<file path="config.mk">
export PLATFORM = ihp-sg13g2
export DESIGN_NAME = bitcount_seq
export DESIGN_NICKNAME = d
export VERILOG_FILES = /design/src/rtl/bitcount_seq.sv
export SDC_FILE = /design/constraint.sdc
export NUM_CORES = 1
export LEC_CHECK = 0
export ABC_CLOCK_PERIOD_IN_PS = 900
export BUFFER_PORTS_ARGS = -buffer_cell sg13g2_buf_2
export CAP_MARGIN = 20
export CELL_PAD_IN_SITES_DETAIL_PLACEMENT = 2
export CELL_PAD_IN_SITES_GLOBAL_PLACEMENT = 2
export CORE_ASPECT_RATIO = 1.5
export CORE_MARGIN = 20
export CORE_UTILIZATION = 34
export CTS_CLUSTER_SIZE = 7
export DETAILED_ROUTE_END_ITERATION = 16
export MAX_ROUTING_LAYER = Metal4
export PLACE_DENSITY = 0.86
export SLEW_MARGIN = 20
export SYNTH_ARGS = -nofsm -noshare
export SYNTH_HDL_FRONTEND = slang
export SYNTH_SLANG_ARGS = --single-unit
</file>
<file path="constraint.sdc">
create_clock -name CLK -period 0.9 [get_ports CLK]
set_clock_uncertainty 0.1 [all_clocks]
set_input_delay 0 -clock CLK [delete_from_list [all_inputs] [get_ports CLK]]
set_output_delay 0 -clock CLK [all_outputs]
set_load 0.005 [all_outputs]
</file>
<file path="src/rtl/bitcount_seq.sv">
// Sequential bit statistics: popcount, highest-set position, trailing or leading zeros,
// scanned CHUNK bits per clock. Define BITCOUNT_SYNC_EN to pass STARTBTN through a 2-flop synchronizer.
module bitcount_seq #(
  parameter int WIDTH = 10,
  parameter int CHUNK = 1,
  localparam int OUT_W = $clog2(WIDTH + 1)
) (
  input  logic             CLK,
  input  logic             RESET,
  input  logic             STARTBTN,
  input  logic [WIDTH-1:0] NUM,
  input  logic [1:0]       MODE,
  output logic [OUT_W-1:0] HBITS,
  output logic             BUSY,
  output logic             DONE,
  output logic             ZERO
);

  if ((WIDTH < 2) || (CHUNK < 1) || ((WIDTH % CHUNK) != 0)) begin : g_param_err
    $error("bitcount_seq: WIDTH must be >= 2 and CHUNK must divide WIDTH");
  end

  localparam int unsigned CHUNK_U = CHUNK;

  typedef enum logic [1:0] {
    IDLE = 2'd0,
    RUN  = 2'd1,
    FIN  = 2'd2
  } state_t;

  state_t state_q, state_d;

  logic btn_s, btn_prev_q, start_edge;

`ifdef BITCOUNT_SYNC_EN
  logic sync1_q, sync2_q;

  always_ff @(posedge CLK) begin
    if (RESET) begin
      sync1_q <= 1'b0;
      sync2_q <= 1'b0;
    end else begin
      sync1_q <= STARTBTN;
      sync2_q <= sync1_q;
    end
  end

  assign btn_s = sync2_q;
`else
  assign btn_s = STARTBTN;
`endif

  always_ff @(posedge CLK) begin
    if (RESET) btn_prev_q <= 1'b0;
    else       btn_prev_q <= btn_s;
  end

  assign start_edge = btn_s & ~btn_prev_q;

  logic [WIDTH-1:0] sh_q, sh_d;
  logic [1:0]       m_q, m_d;
  logic [OUT_W-1:0] acc_q, acc_d;
  logic [OUT_W-1:0] pos_q, pos_d;
  logic             seen_q, seen_d;
  logic [OUT_W-1:0] hbits_q, hbits_d;
  logic             zero_q, zero_d;
  logic             done_q, done_d;
  logic             busy_q, busy_d;

  logic [OUT_W-1:0] acc_v;
  logic [OUT_W-1:0] idx_v;
  logic             seen_v;
  logic             bit_v;

  // State register
  always_ff @(posedge CLK) begin
    if (RESET) state_q <= IDLE;
    else       state_q <= state_d;
  end

  // Next-state logic
  always_comb begin
    state_d = state_q;
    case (state_q)
      IDLE:    if (start_edge) state_d = RUN;
      RUN:     if (pos_q == OUT_W'(WIDTH - CHUNK)) state_d = FIN;
      FIN:     state_d = IDLE;
      default: state_d = IDLE;
    endcase
  end

  // Datapath and output next-values
  always_comb begin
    sh_d    = sh_q;
    m_d     = m_q;
    acc_d   = acc_q;
    pos_d   = pos_q;
    seen_d  = seen_q;
    hbits_d = hbits_q;
    zero_d  = zero_q;
    done_d  = 1'b0;
    busy_d  = busy_q;
    acc_v   = acc_q;
    seen_v  = seen_q;
    idx_v   = '0;
    bit_v   = 1'b0;
    case (state_q)
      IDLE: begin
        if (start_edge) begin
          sh_d   = NUM;
          m_d    = MODE;
          acc_d  = '0;
          pos_d  = '0;
          seen_d = 1'b0;
          busy_d = 1'b1;
        end
      end
      RUN: begin
        // Lower index first, so trailing-zero counting stops mid-chunk at the first one
        for (int unsigned j = 0; j < CHUNK_U; j++) begin
          bit_v = sh_q[j];
          idx_v = pos_q + OUT_W'(j);
          case (m_q)
            2'b00:        if (bit_v) acc_v = acc_v + OUT_W'(1);
            2'b01, 2'b11: if (bit_v) acc_v = idx_v + OUT_W'(1);
            default:      if (!seen_v && !bit_v) acc_v = acc_v + OUT_W'(1);
          endcase
          if (bit_v) seen_v = 1'b1;
        end
        acc_d  = acc_v;
        seen_d = seen_v;
        sh_d   = sh_q >> CHUNK;
        pos_d  = pos_q + OUT_W'(CHUNK);
      end
      FIN: begin
        hbits_d = (m_q == 2'b11) ? (OUT_W'(WIDTH) - acc_q) : acc_q;
        zero_d  = ~seen_q;
        done_d  = 1'b1;
        busy_d  = 1'b0;
      end
      default: ;
    endcase
  end

  always_ff @(posedge CLK) begin
    if (RESET) begin
      sh_q    <= '0;
      m_q     <= '0;
      acc_q   <= '0;
      pos_q   <= '0;
      seen_q  <= 1'b0;
      hbits_q <= '0;
      zero_q  <= 1'b0;
      done_q  <= 1'b0;
      busy_q  <= 1'b0;
    end else begin
      sh_q    <= sh_d;
      m_q     <= m_d;
      acc_q   <= acc_d;
      pos_q   <= pos_d;
      seen_q  <= seen_d;
      hbits_q <= hbits_d;
      zero_q  <= zero_d;
      done_q  <= done_d;
      busy_q  <= busy_d;
    end
  end

  assign HBITS = hbits_q;
  assign BUSY  = busy_q;
  assign DONE  = done_q;
  assign ZERO  = zero_q;

endmodule

</file>
==> results.tsv, run 1 <==
stage	metric	value	unit
status	status	complete, but fails checks	
status	failing checks	setup timing	
placement	placed cell count	259	
detailed_routing	final WL	10300	um
detailed_routing	1st-pass router iterations	4	
critical_path	CP Launch Type	flop	
clock_tree	clock network latency to the later pin of the worst-skew pair	230	ps
placement	GP Congestion	0.597	
worst_hold_path	Hold Path Class	in -> reg	
timing	Slew Viols, Final	0	
floorplanning	Initial Util	0.352	
clock_tree	CTS sink cnt	31	
timing	max-fanout violation count	0	
timing	FMAX	852	MHz
detailed_routing	via count	1861	
synth	top-count cell post-synth	nor2_1	
critical_path	CP top delay family	simple AND/OR/NAND/NOR gates	
global_routing	Total GRT Usage	0.0948	
synth	Synth Flop Type	dfrbpq_1	
power_and_ir_drop	VDD IR max	6850	uV
critical_path	worst-path fanout max	4	
timing	Final Hold Vio Count	0	
floorplanning	core area	8260	sq um
critical_path	Setup CP Type	reg -> reg	
synth	post-synthesis register bit count	31	
synth	largest area contributor in the netlist	dfrbpq_1	
synth	YS warnings	1	
floorplanning	die width	116	um
power_and_ir_drop	P_leak	259	nW
detailed_routing	DR WL/cell	33.5	um
critical_path	slowest stage cell, crit path	dfrbpq_1	
power_and_ir_drop	pwr dens	736	nW/um^2
critical_path	CP required	890	ps
synth	Avg Cell Area, Syn	16.5	sq um
timing	RSZ-0062 raised after global routing	yes	
clock_tree	Bufs on Longest Clock Path	2	
placement	Post-DP HPWL	5160	um
timing	Setup WS post-layout	-274	ps
placement	Port Buf Inserts	21	
critical_path	Crit. End Element	flop	
global_routing	number of global-route vias before repair	1760	
global_routing	largest net degree at the start of global routing	9	
layout	fill count	504	
floorplanning	Rows	29	
clock_tree	H-tree depth	3	
timing	Rel. slew slack	0.895	
critical_path	crit path DAT	1160	ps
run	Max-cap violations	0	
global_routing	global-route wire length before repair	12900	um
synth	Mapped Cells	176	
critical_path	ordered cell list for the critical path	nand2b_2 > buf_2 > buf_8 > nor3_2 > buf_8 > nand2_2 > a21oi_2	
synth	top-area cell type share of the netlist area	0.522	
clock_tree	CTS Buf Count	9	
critical_path	cell mode on critical path	buf_8	
layout	area delta synth->final	58.8	%
synth	cell area after synthesis	2910	sq um
power_and_ir_drop	total power	3.40	mW
floorplanning	die height	153	um
clock_tree	CTS tree	done	
detailed_routing	DRC	0	
critical_path	Max stage delay on crit path	190	ps
timing	Tmin final	1170	ps
floorplanning	die area	17700	sq um
timing	setup violators final	29	
synth	Distinct cells, synth	26	
synth	Synth area leaders	dfrbpq_1 52%, nor2_1 9.5%, mux2_1 6.2%	
detailed_routing	Routed Antenna Nets	0	
synth	Synth top cells by count	38 x nor2_1, 31 x dfrbpq_1, 18 x nor3_1	
synth	register area share after synthesis	0.522	
clock_tree	CTS root buf	buf_4	
layout	diodes inserted	0	
floorplanning	io pins	22	
layout	Final Net Count	318	
detailed_routing	vias per cell	6.04	
global_routing	initial antenna violation count	0	
clock_tree	clk slew on worst S/H paths	40	ps
layout	share of cells above drive strength 1	0.403	
layout	final non-filler cell total	308	
detailed_routing	DR iter-0 viols	165	
global_routing	Overflow after GRT	0	
critical_path	worst path buffer plus inverter count	3	
timing	actual slew at the worst max-slew pin	263	ps
timing	crit share post-route	1.30	
floorplanning	Tap Cells	0	
## cell type report
cell class	count	area [sq um]	area share
inverter	3	20.0	0.00432
sequential	31	1530	0.331
timing repair buffer	94	1110	0.241
clock buffer	15	174	0.0377
multi-input combinational	133	1550	0.336
tie	31	225	0.0487
clock inverter	1	5.44	0.00118
## routing by layer
metal	GRT usage	vias up	wire [um]
Metal1	-	855	-
Metal2	0.218	936	6500
Metal3	0.0696	70	3200
Metal4	0.00595	0	634
Metal5	-	-	0
## where the power goes
part | switching, mW | internal (mW) | total [mW]
registers | 0.0379 | 1.95 | 1.99
clock network | 0.393 | 0.444 | 0.838
logic | 0.285 | 0.292 | 0.577
total | 0.717 | 2.68 | 3.40
## cells by family (layout without fill, tap and decap cells)
| kind of cell | after synthesis | after routing | synth area share |
|---|---|---|---|
| flip-flops | 31 | 31 | 0.522 |
| other | 1 | 31 | 0.00249 |
| XOR/XNOR | 7 | 7 | 0.0349 |
| buffers and inverters | 11 | 113 | 0.0312 |
| AO/OA/AOI/OAI | 29 | 29 | 0.0997 |
| multiplexers | 10 | 10 | 0.0623 |
| AND/OR/NAND/NOR | 87 | 87 | 0.248 |
## placed cells by master (no fill, tap or decap), drive strengths merged
cell	count
buf	93
o21ai	5
dfrbpq	31
nand4	1
nor2b	8
tiehi	31
nand2b	5
xor2	4
dlygate4sd3	16
nand3b	1
inv	4
nand3	4
a22oi	3
nand2	11
nor3	18
a21o	3
nor2	38
a21oi	17
xnor2	3
mux2	10
and2	1
a221oi	1
## flip-flops by register name (all words and copies together) (netlist names)
signal	flops
seen_q	1
HBITS	4
BUSY	1
DONE	1
ZERO	1
pos_q	4
acc_q	4
m_q	2
sh_q	10
btn_prev_q	1
state_q	2
## worst reg2reg max path, delay by kind of cell, from the launching register on
kind	cells	stage delay, ps
AO/OA/AOI/OAI	1	90
AND/OR/NAND/NOR	3	350
flip-flops	1	190
buffers and inverters	3	300
## per-stage QoR
| step | cell area, sq um | util | setup TNS [ps] | setup slack (ps) | hold slack, ps |
|---|---|---|---|---|---|
| 2_1_floorplan | 3160 | - | -592 | -85.5 | -41.3 |
| 4_1_cts | 4200 | 0.508 | -2130 | -133 | 0.536 |
| 3_3_place_gp | 3600 | 0.436 | -1520 | -142 | 68.3 |
| 3_5_place_dp | 3600 | 0.436 | -2770 | -166 | 82.7 |
| 5_1_grt | 4620 | 0.559 | -6100 | -350 | 31.2 |
| 6_report | 4620 | 0.559 | -4610 | -274 | 24.9 |
## path summary, 6_finish.rpt
| kind | start | to | slack, ps | cells after the start |
|---|---|---|---|---|
| setup / recovery | btn_prev_q | m_q[0] | -270 | 7 |
| hold / removal | RESET | HBITS[0] | 20 | 3 |
| setup reg to reg | btn_prev_q | m_q[0] | -270 | 7 |
| hold reg to reg | HBITS[0] | HBITS[0] | 220 | 2 |
## timing repair
item / in CTS / in global routing
hold buffers: 15 / 1
setup buffers: 7 / 16
hold endpoints to repair: 16 / 1
endpoints found under the setup margin: 28 / 29
resized for setup: 28 / 65
pin swaps: 5 / 28
Note: power is estimated with default switching activity, not from simulation.
==> inputs of run 2 (changes only) <==
Settings changed: ABC_CLOCK_PERIOD_IN_PS 900 to 1100, CORE_UTILIZATION 34 to 38, PLACE_DENSITY 0.86 to 0.9.
Clock period 0.9 ns to 1.1 ns, I/O delays scaled along.
==> results.tsv, run 2 (same netlist as run 1, synthesis figures left out) <==
stage	metric	value	unit	change
clock_tree	CTS Buf Count	9		unchanged
placement	Post-DP HPWL	4630	um	was 5160 um
detailed_routing	Routed Antenna Nets	0		unchanged
placement	GP Congestion	0.599		was 0.597
critical_path	Setup CP Type	reg -> reg		unchanged
timing	Rel. slew slack	0.922		was 0.895
detailed_routing	1st-pass router iterations	4		unchanged
floorplanning	die area	16400	sq um	was 17700 sq um
placement	Cell Area, Placed	3380	sq um	was 3600 sq um
global_routing	largest net degree at the start of global routing	9		unchanged
clock_tree	CTS sink cnt	31		unchanged
layout	most frequent cells in the layout	37 x nor2_1, 31 x tiehi, 30 x dfrbpq_1		was 37 x buf_2, 35 x buf_1, 31 x tiehi
critical_path	CP required	1090	ps	was 890 ps
layout	area delta synth->final	30.4	%	was 58.8%
power_and_ir_drop	pwr dens	655	nW/um^2	was 736 nW/um^2
clock_tree	clock network latency to the later pin of the worst-skew pair	220	ps	was 230 ps
detailed_routing	vias per cell	5.57		was 6.04
clock_tree	CTS root buf	buf_4		unchanged
timing	Setup WS post-layout	0.0849	ps	was -274 ps
worst_hold_path	Hold Path Class	in -> reg		unchanged
floorplanning	io pins	22		unchanged
layout	Largest register FFs	10		unchanged
timing	Slew Viols, Final	0		unchanged
clock_tree	H-tree depth	3		unchanged
layout	Final Net Count	279		was 318
timing	max-fanout violation count	0		unchanged
detailed_routing	DR iter-0 viols	80		was 165
status	status	completed		was complete, but fails checks
clock_tree	CTS tree	done		unchanged
detailed_routing	via count	1466		was 1861
detailed_routing	final WL	7040	um	was 10300 um
global_routing	global-route wire length before repair	10500	um	was 12900 um
clock_tree	Bufs on Longest Clock Path	2		unchanged
layout	most common cell after layout, fill and taps aside	nor2_1		was buf_2
detailed_routing	DR WL/cell	26.8	um	was 33.5 um
timing	Tmin final	1100	ps	was 1170 ps
floorplanning	die width	111	um	was 116 um
power_and_ir_drop	P_leak	233	nW	was 259 nW
layout	final non-filler cell total	263		was 308
global_routing	number of global-route vias before repair	1521		was 1760
floorplanning	Initial Util	0.401		was 0.352
timing	FMAX	909	MHz	was 852 MHz
power_and_ir_drop	VDD IR max	8450	uV	was 6850 uV
floorplanning	Tap Cells	0		unchanged
critical_path	ordered cell list for the critical path	buf_1 > nor2b_2 > o21ai_1 > a21oi_1 > nor2b_1 > nor3_1		was nand2b_2 > buf_2 > buf_8 > nor3_2 > buf_8 > nand2_2 > a21oi_2
global_routing	Overflow after GRT	0		unchanged
power_and_ir_drop	total power	2.49	mW	was 3.40 mW
layout	share of cells above drive strength 1	0.163		was 0.403
timing	actual slew at the worst max-slew pin	197	ps	was 263 ps
critical_path	Setup crit start	state_q[1]		was btn_prev_q
timing	crit share post-route	1.00		was 1.30
run	Max-cap violations	0		unchanged
critical_path	CP top delay family	simple AND/OR/NAND/NOR gates		unchanged
layout	fin area	3800	sq um	was 4620 sq um
timing	RSZ-0062 raised after global routing	yes		unchanged
layout	diodes inserted	0		unchanged
critical_path	slowest stage cell, crit path	dfrbpq_1		unchanged
global_routing	Total GRT Usage	0.0838		was 0.0948
detailed_routing	DRC	0		unchanged
global_routing	initial antenna violation count	0		unchanged
critical_path	Max stage delay on crit path	210	ps	was 190 ps
timing	Final Hold Vio Count	0		unchanged
critical_path	Crit. End Element	flop		unchanged
timing	setup violators final	0		was 29
critical_path	worst r2r src	state_q[1]		was btn_prev_q
critical_path	crit path DAT	1090	ps	was 1160 ps
critical_path	worst path buffer plus inverter count	1		was 3
layout	most flop-heavy register	sh_q		unchanged
worst_hold_path	hold_sp	NUM[3]		was RESET
placement	Port Buf Inserts	21		unchanged
placement	pre-CTS setup slack	-16.3	ps	was -166 ps
critical_path	CP Launch Type	flop		unchanged
floorplanning	die height	147	um	was 153 um
floorplanning	core area	7250	sq um	was 8260 sq um
timing	setup_tns	0	ps	was -4610 ps
floorplanning	Rows	27		was 29
critical_path	worst-path fanout max	7		was 4
placement	placed cell count	236		was 259
clock_tree	clk slew on worst S/H paths	40	ps	about the same
[run 2: layer usage]
layer | vias to the layer above | track usage | wire [um] | part of all wire
Metal5 | - | - | 0 | 0
Metal4 | 0 | 0 | 75 | 0.011
Metal3 | 10 | 0.0699 | 2370 | 0.34
Metal2 | 695 | 0.186 | 4600 | 0.65
Metal1 | 761 | - | - | -
[run 2: final timing paths]
path         depth (start not counted)        to  slack (ps)
max                                  6  acc_q[3]        0.08
min                                  4   sh_q[3]          60
max reg2reg                          6  acc_q[3]        0.08
min reg2reg                          2  HBITS[0]         210
[run 2: cell type report]
cell class	instances	area [sq um]
sequential	31	1520
tie	31	225
clock inverter	1	5.44
inverter	3	18.1
timing repair buffer	55	595
multi-input combinational	133	1300
fill	451	3450
clock buffer	9	131
[run 2: worst min-delay path: stages]
cell and delay [ps]:
buf_2 60, mux2_1 130, nor2_1 90, nor3_1 60
[run 2: what timing repair did]
item,CTS,global route
setup buffers,0,4
gates resized for setup,1,6
hold buffers,13,0
pin swaps,0,1
gates cloned,0,0
setup endpoints to repair,3,15
endpoints found under the hold margin,18,0
[run 2: metrics by stage]
stage,hold WS [ps],util
floorplan,-41.3,-
global placement,73.7,0.466
detailed placement,74.7,0.466
CTS,28.1,0.514
global route,56.5,0.524
finish,55.7,0.524
[run 2: report_power, final]
part | switching [mW] | internal (mW)
combinational | 0.150 | 0.141
clock | 0.274 | 0.301
sequential | 0.0274 | 1.59
==> inputs of run 3 (changes only) <==
Settings changed: CTS_CLUSTER_DIAMETER set to 150, SETUP_SLACK_MARGIN set to 0.2.
==> results.tsv, run 3 (same netlist as run 1, synthesis figures left out) <==
stage	metric	value	unit	change
timing	crit share post-route	1.07		was 1.00
clock_tree	CTS tree	done		unchanged
layout	most frequent cells in the layout	42 x buf_1, 31 x tiehi, 27 x buf_2		was 37 x nor2_1, 31 x tiehi, 30 x dfrbpq_1
detailed_routing	DR iter-0 viols	236		was 80
power_and_ir_drop	pwr dens	619	nW/um^2	was 655 nW/um^2
clock_tree	clock network latency to the later pin of the worst-skew pair	240	ps	was 220 ps
critical_path	Max stage delay on crit path	210	ps	about the same
critical_path	ordered cell list for the critical path	nand2b_2 > buf_8 > nor2_2 > a21oi_1 > a221oi_1		was buf_1 > nor2b_2 > o21ai_1 > a21oi_1 > nor2b_1 > nor3_1
global_routing	Overflow after GRT	0		unchanged
placement	placed cell count	237		was 236
worst_hold_path	hold_sp	NUM[0]		was NUM[3]
layout	Largest register FFs	10		unchanged
global_routing	Total GRT Usage	0.110		was 0.0838
floorplanning	Initial Util	0.401		unchanged
global_routing	largest net degree at the start of global routing	9		unchanged
timing	Setup WS post-layout	-75.1	ps	was 0.0849 ps
critical_path	Worst R2R Setup Slack	-80	ps	was 0.08 ps
layout	fill count	417		was 451
layout	final non-filler cell total	303		was 263
clock_tree	CTS Buf Count	9		unchanged
layout	Final Net Count	313		was 279
detailed_routing	DRT Metal2 WL	6270	um	was 4600 um
critical_path	slowest stage cell, crit path	dfrbpq_2		was dfrbpq_1
critical_path	Setup CP Type	reg -> reg		unchanged
layout	diodes inserted	0		unchanged
power_and_ir_drop	VDD IR max	6040	uV	was 8450 uV
clock_tree	CTS sink cnt	31		unchanged
timing	RSZ-0062 raised after global routing	yes		unchanged
run	Max-cap violations	0		unchanged
placement	Post-DP HPWL	4820	um	was 4630 um
detailed_routing	via count	1916		was 1466
power_and_ir_drop	P_leak	203	nW	was 233 nW
detailed_routing	Routed Antenna Nets	0		unchanged
detailed_routing	final WL	11700	um	was 7040 um
critical_path	Reg2Reg Depth	5		was 6
critical_path	worst-path fanout max	4		was 7
timing	FMAX	851	MHz	was 909 MHz
global_routing	initial antenna violation count	0		unchanged
detailed_routing	DR WL/cell	38.5	um	was 26.8 um
floorplanning	core area	7250	sq um	unchanged
timing	Tmin final	1180	ps	was 1100 ps
worst_hold_path	Hold Path Class	in -> reg		unchanged
critical_path	Crit. End Element	flop		unchanged
timing	setup violators final	8		was 0
worst_hold_path	Hold Path Sink	sh_q[0]		was sh_q[3]
layout	area delta synth->final	55.0	%	was 30.4%
placement	Port Buf Inserts	21		unchanged
detailed_routing	vias per cell	6.32		was 5.57
detailed_routing	Metal3 WL	3810	um	was 2370 um
detailed_routing	highest routing layer actually used	Metal4		unchanged
timing	Slew Viols, Final	0		unchanged
clock_tree	clk slew on worst S/H paths	50	ps	was 40 ps
timing	actual slew at the worst max-slew pin	234	ps	was 197 ps
critical_path	worst r2r src	state_q[1]		unchanged
layout	most common cell after layout, fill and taps aside	buf_1		was nor2_1
power_and_ir_drop	total power	2.79	mW	was 2.49 mW
status	status	complete, but fails checks		was completed
global_routing	number of global-route vias before repair	1764		was 1521
detailed_routing	1st-pass router iterations	4		unchanged
layout	share of cells above drive strength 1	0.360		was 0.163
detailed_routing	Metal4 WL	1590	um	was 75 um
floorplanning	Tap Cells	0		unchanged
timing	WHS	116	ps	was 55.7 ps
floorplanning	die area	16400	sq um	unchanged
placement	GP Congestion	0.595		was 0.599
clock_tree	H-tree depth	3		unchanged
critical_path	CP Launch Type	flop		unchanged
floorplanning	die width	111	um	unchanged
timing	Rel. slew slack	0.907		was 0.922
worst_hold_path	hold depth	4		unchanged
clock_tree	CTS root buf	buf_4		unchanged
timing	max-fanout violation count	0		unchanged
timing	Final Hold Vio Count	0		unchanged
layout	most flop-heavy register	sh_q		unchanged
critical_path	FF-to-FF End	acc_q[0]		was acc_q[3]
floorplanning	Rows	27		unchanged
critical_path	crit path DAT	1160	ps	was 1090 ps
floorplanning	die height	147	um	unchanged
status	failing checks	setup timing		
clock_tree	Bufs on Longest Clock Path	2		unchanged
critical_path	CP required	1080	ps	was 1090 ps
global_routing	global-route wire length before repair	13400	um	was 10500 um
floorplanning	io pins	22		unchanged
detailed_routing	DRC	0		unchanged
layout	post-layout util	0.622		was 0.524
run 3: changes by cell type in the layout (fill, tap and decap cells not counted), moves of 5 or more:
cell	previous run	this run
a21oi_2	1	10
dfrbpq_1	30	24
a21oi_1	16	7
nor2_2	1	16
nor3_2	0	13
nor2_1	37	22
buf_2	22	27
nor3_1	18	5
dfrbpq_2	1	7
buf_1	16	42
buf_8	1	9
run 3: power breakdown:
group	internal (mW)	total [mW]	switching [mW]
Sequential	1.59	1.63	0.0365
Clock	0.364	0.709	0.345
Combinational	0.220	0.453	0.233
Total	2.18	2.79	0.615
run 3: routing by layer:
layer,up-vias,global-route usage
Metal3,152,0.0851
Metal1,838,-
Metal2,926,0.250
Metal5,-,-
Metal4,0,0.00471
run 3: critical path: cells and delay by family (launching register included):
family | cells | cell delay (ps)
buffers and inverters | 1 | 120
AO/OA/AOI/OAI | 2 | 320
AND/OR/NAND/NOR | 2 | 290
flip-flops | 1 | 210
run 3: repair_timing:
action / in CTS / in global routing
setup endpoints to repair: 30 / 30
hold endpoints to repair: 20 / 0
resized for setup: 34 / 50
pin swaps: 15 / 19
hold buffers: 14 / 0
setup buffers: 11 / 25
run 3: through the flow:
stage,TNS [ps],area [sq um],setup WS [ps]
floorplan,0,3160,114
global placement,0,3390,52.9
detailed placement,0,3390,12.2
CTS,0,4050,66.0
global route,-1010,4510,-131
finish,-355,4510,-75.1
run 3: worst max-delay path by stage:
stage          endpoint  depth (start not counted)        from  slack [ps]
4_1_cts         sh_q[0]                          5  state_q[1]          70
6_report       acc_q[0]                          5  state_q[1]         -80
2_1_floorplan  acc_q[0]                          6  btn_prev_q         110
3_5_place_dp    sh_q[6]                          5  state_q[1]          10
5_1_grt        acc_q[2]                          7  state_q[1]        -130
3_3_place_gp    sh_q[2]                          5  state_q[1]          50
run 3: final cells by class:
cell class | count | area [sq um] | share of cell area
sequential | 31 | 1530 | 0.340
multi-input combinational | 133 | 1530 | 0.339
timing repair buffer | 89 | 1020 | 0.226
tie | 31 | 225 | 0.0499
clock buffer | 15 | 174 | 0.0386
inverter | 3 | 23.6 | 0.00523
clock inverter | 1 | 5.44 | 0.00121
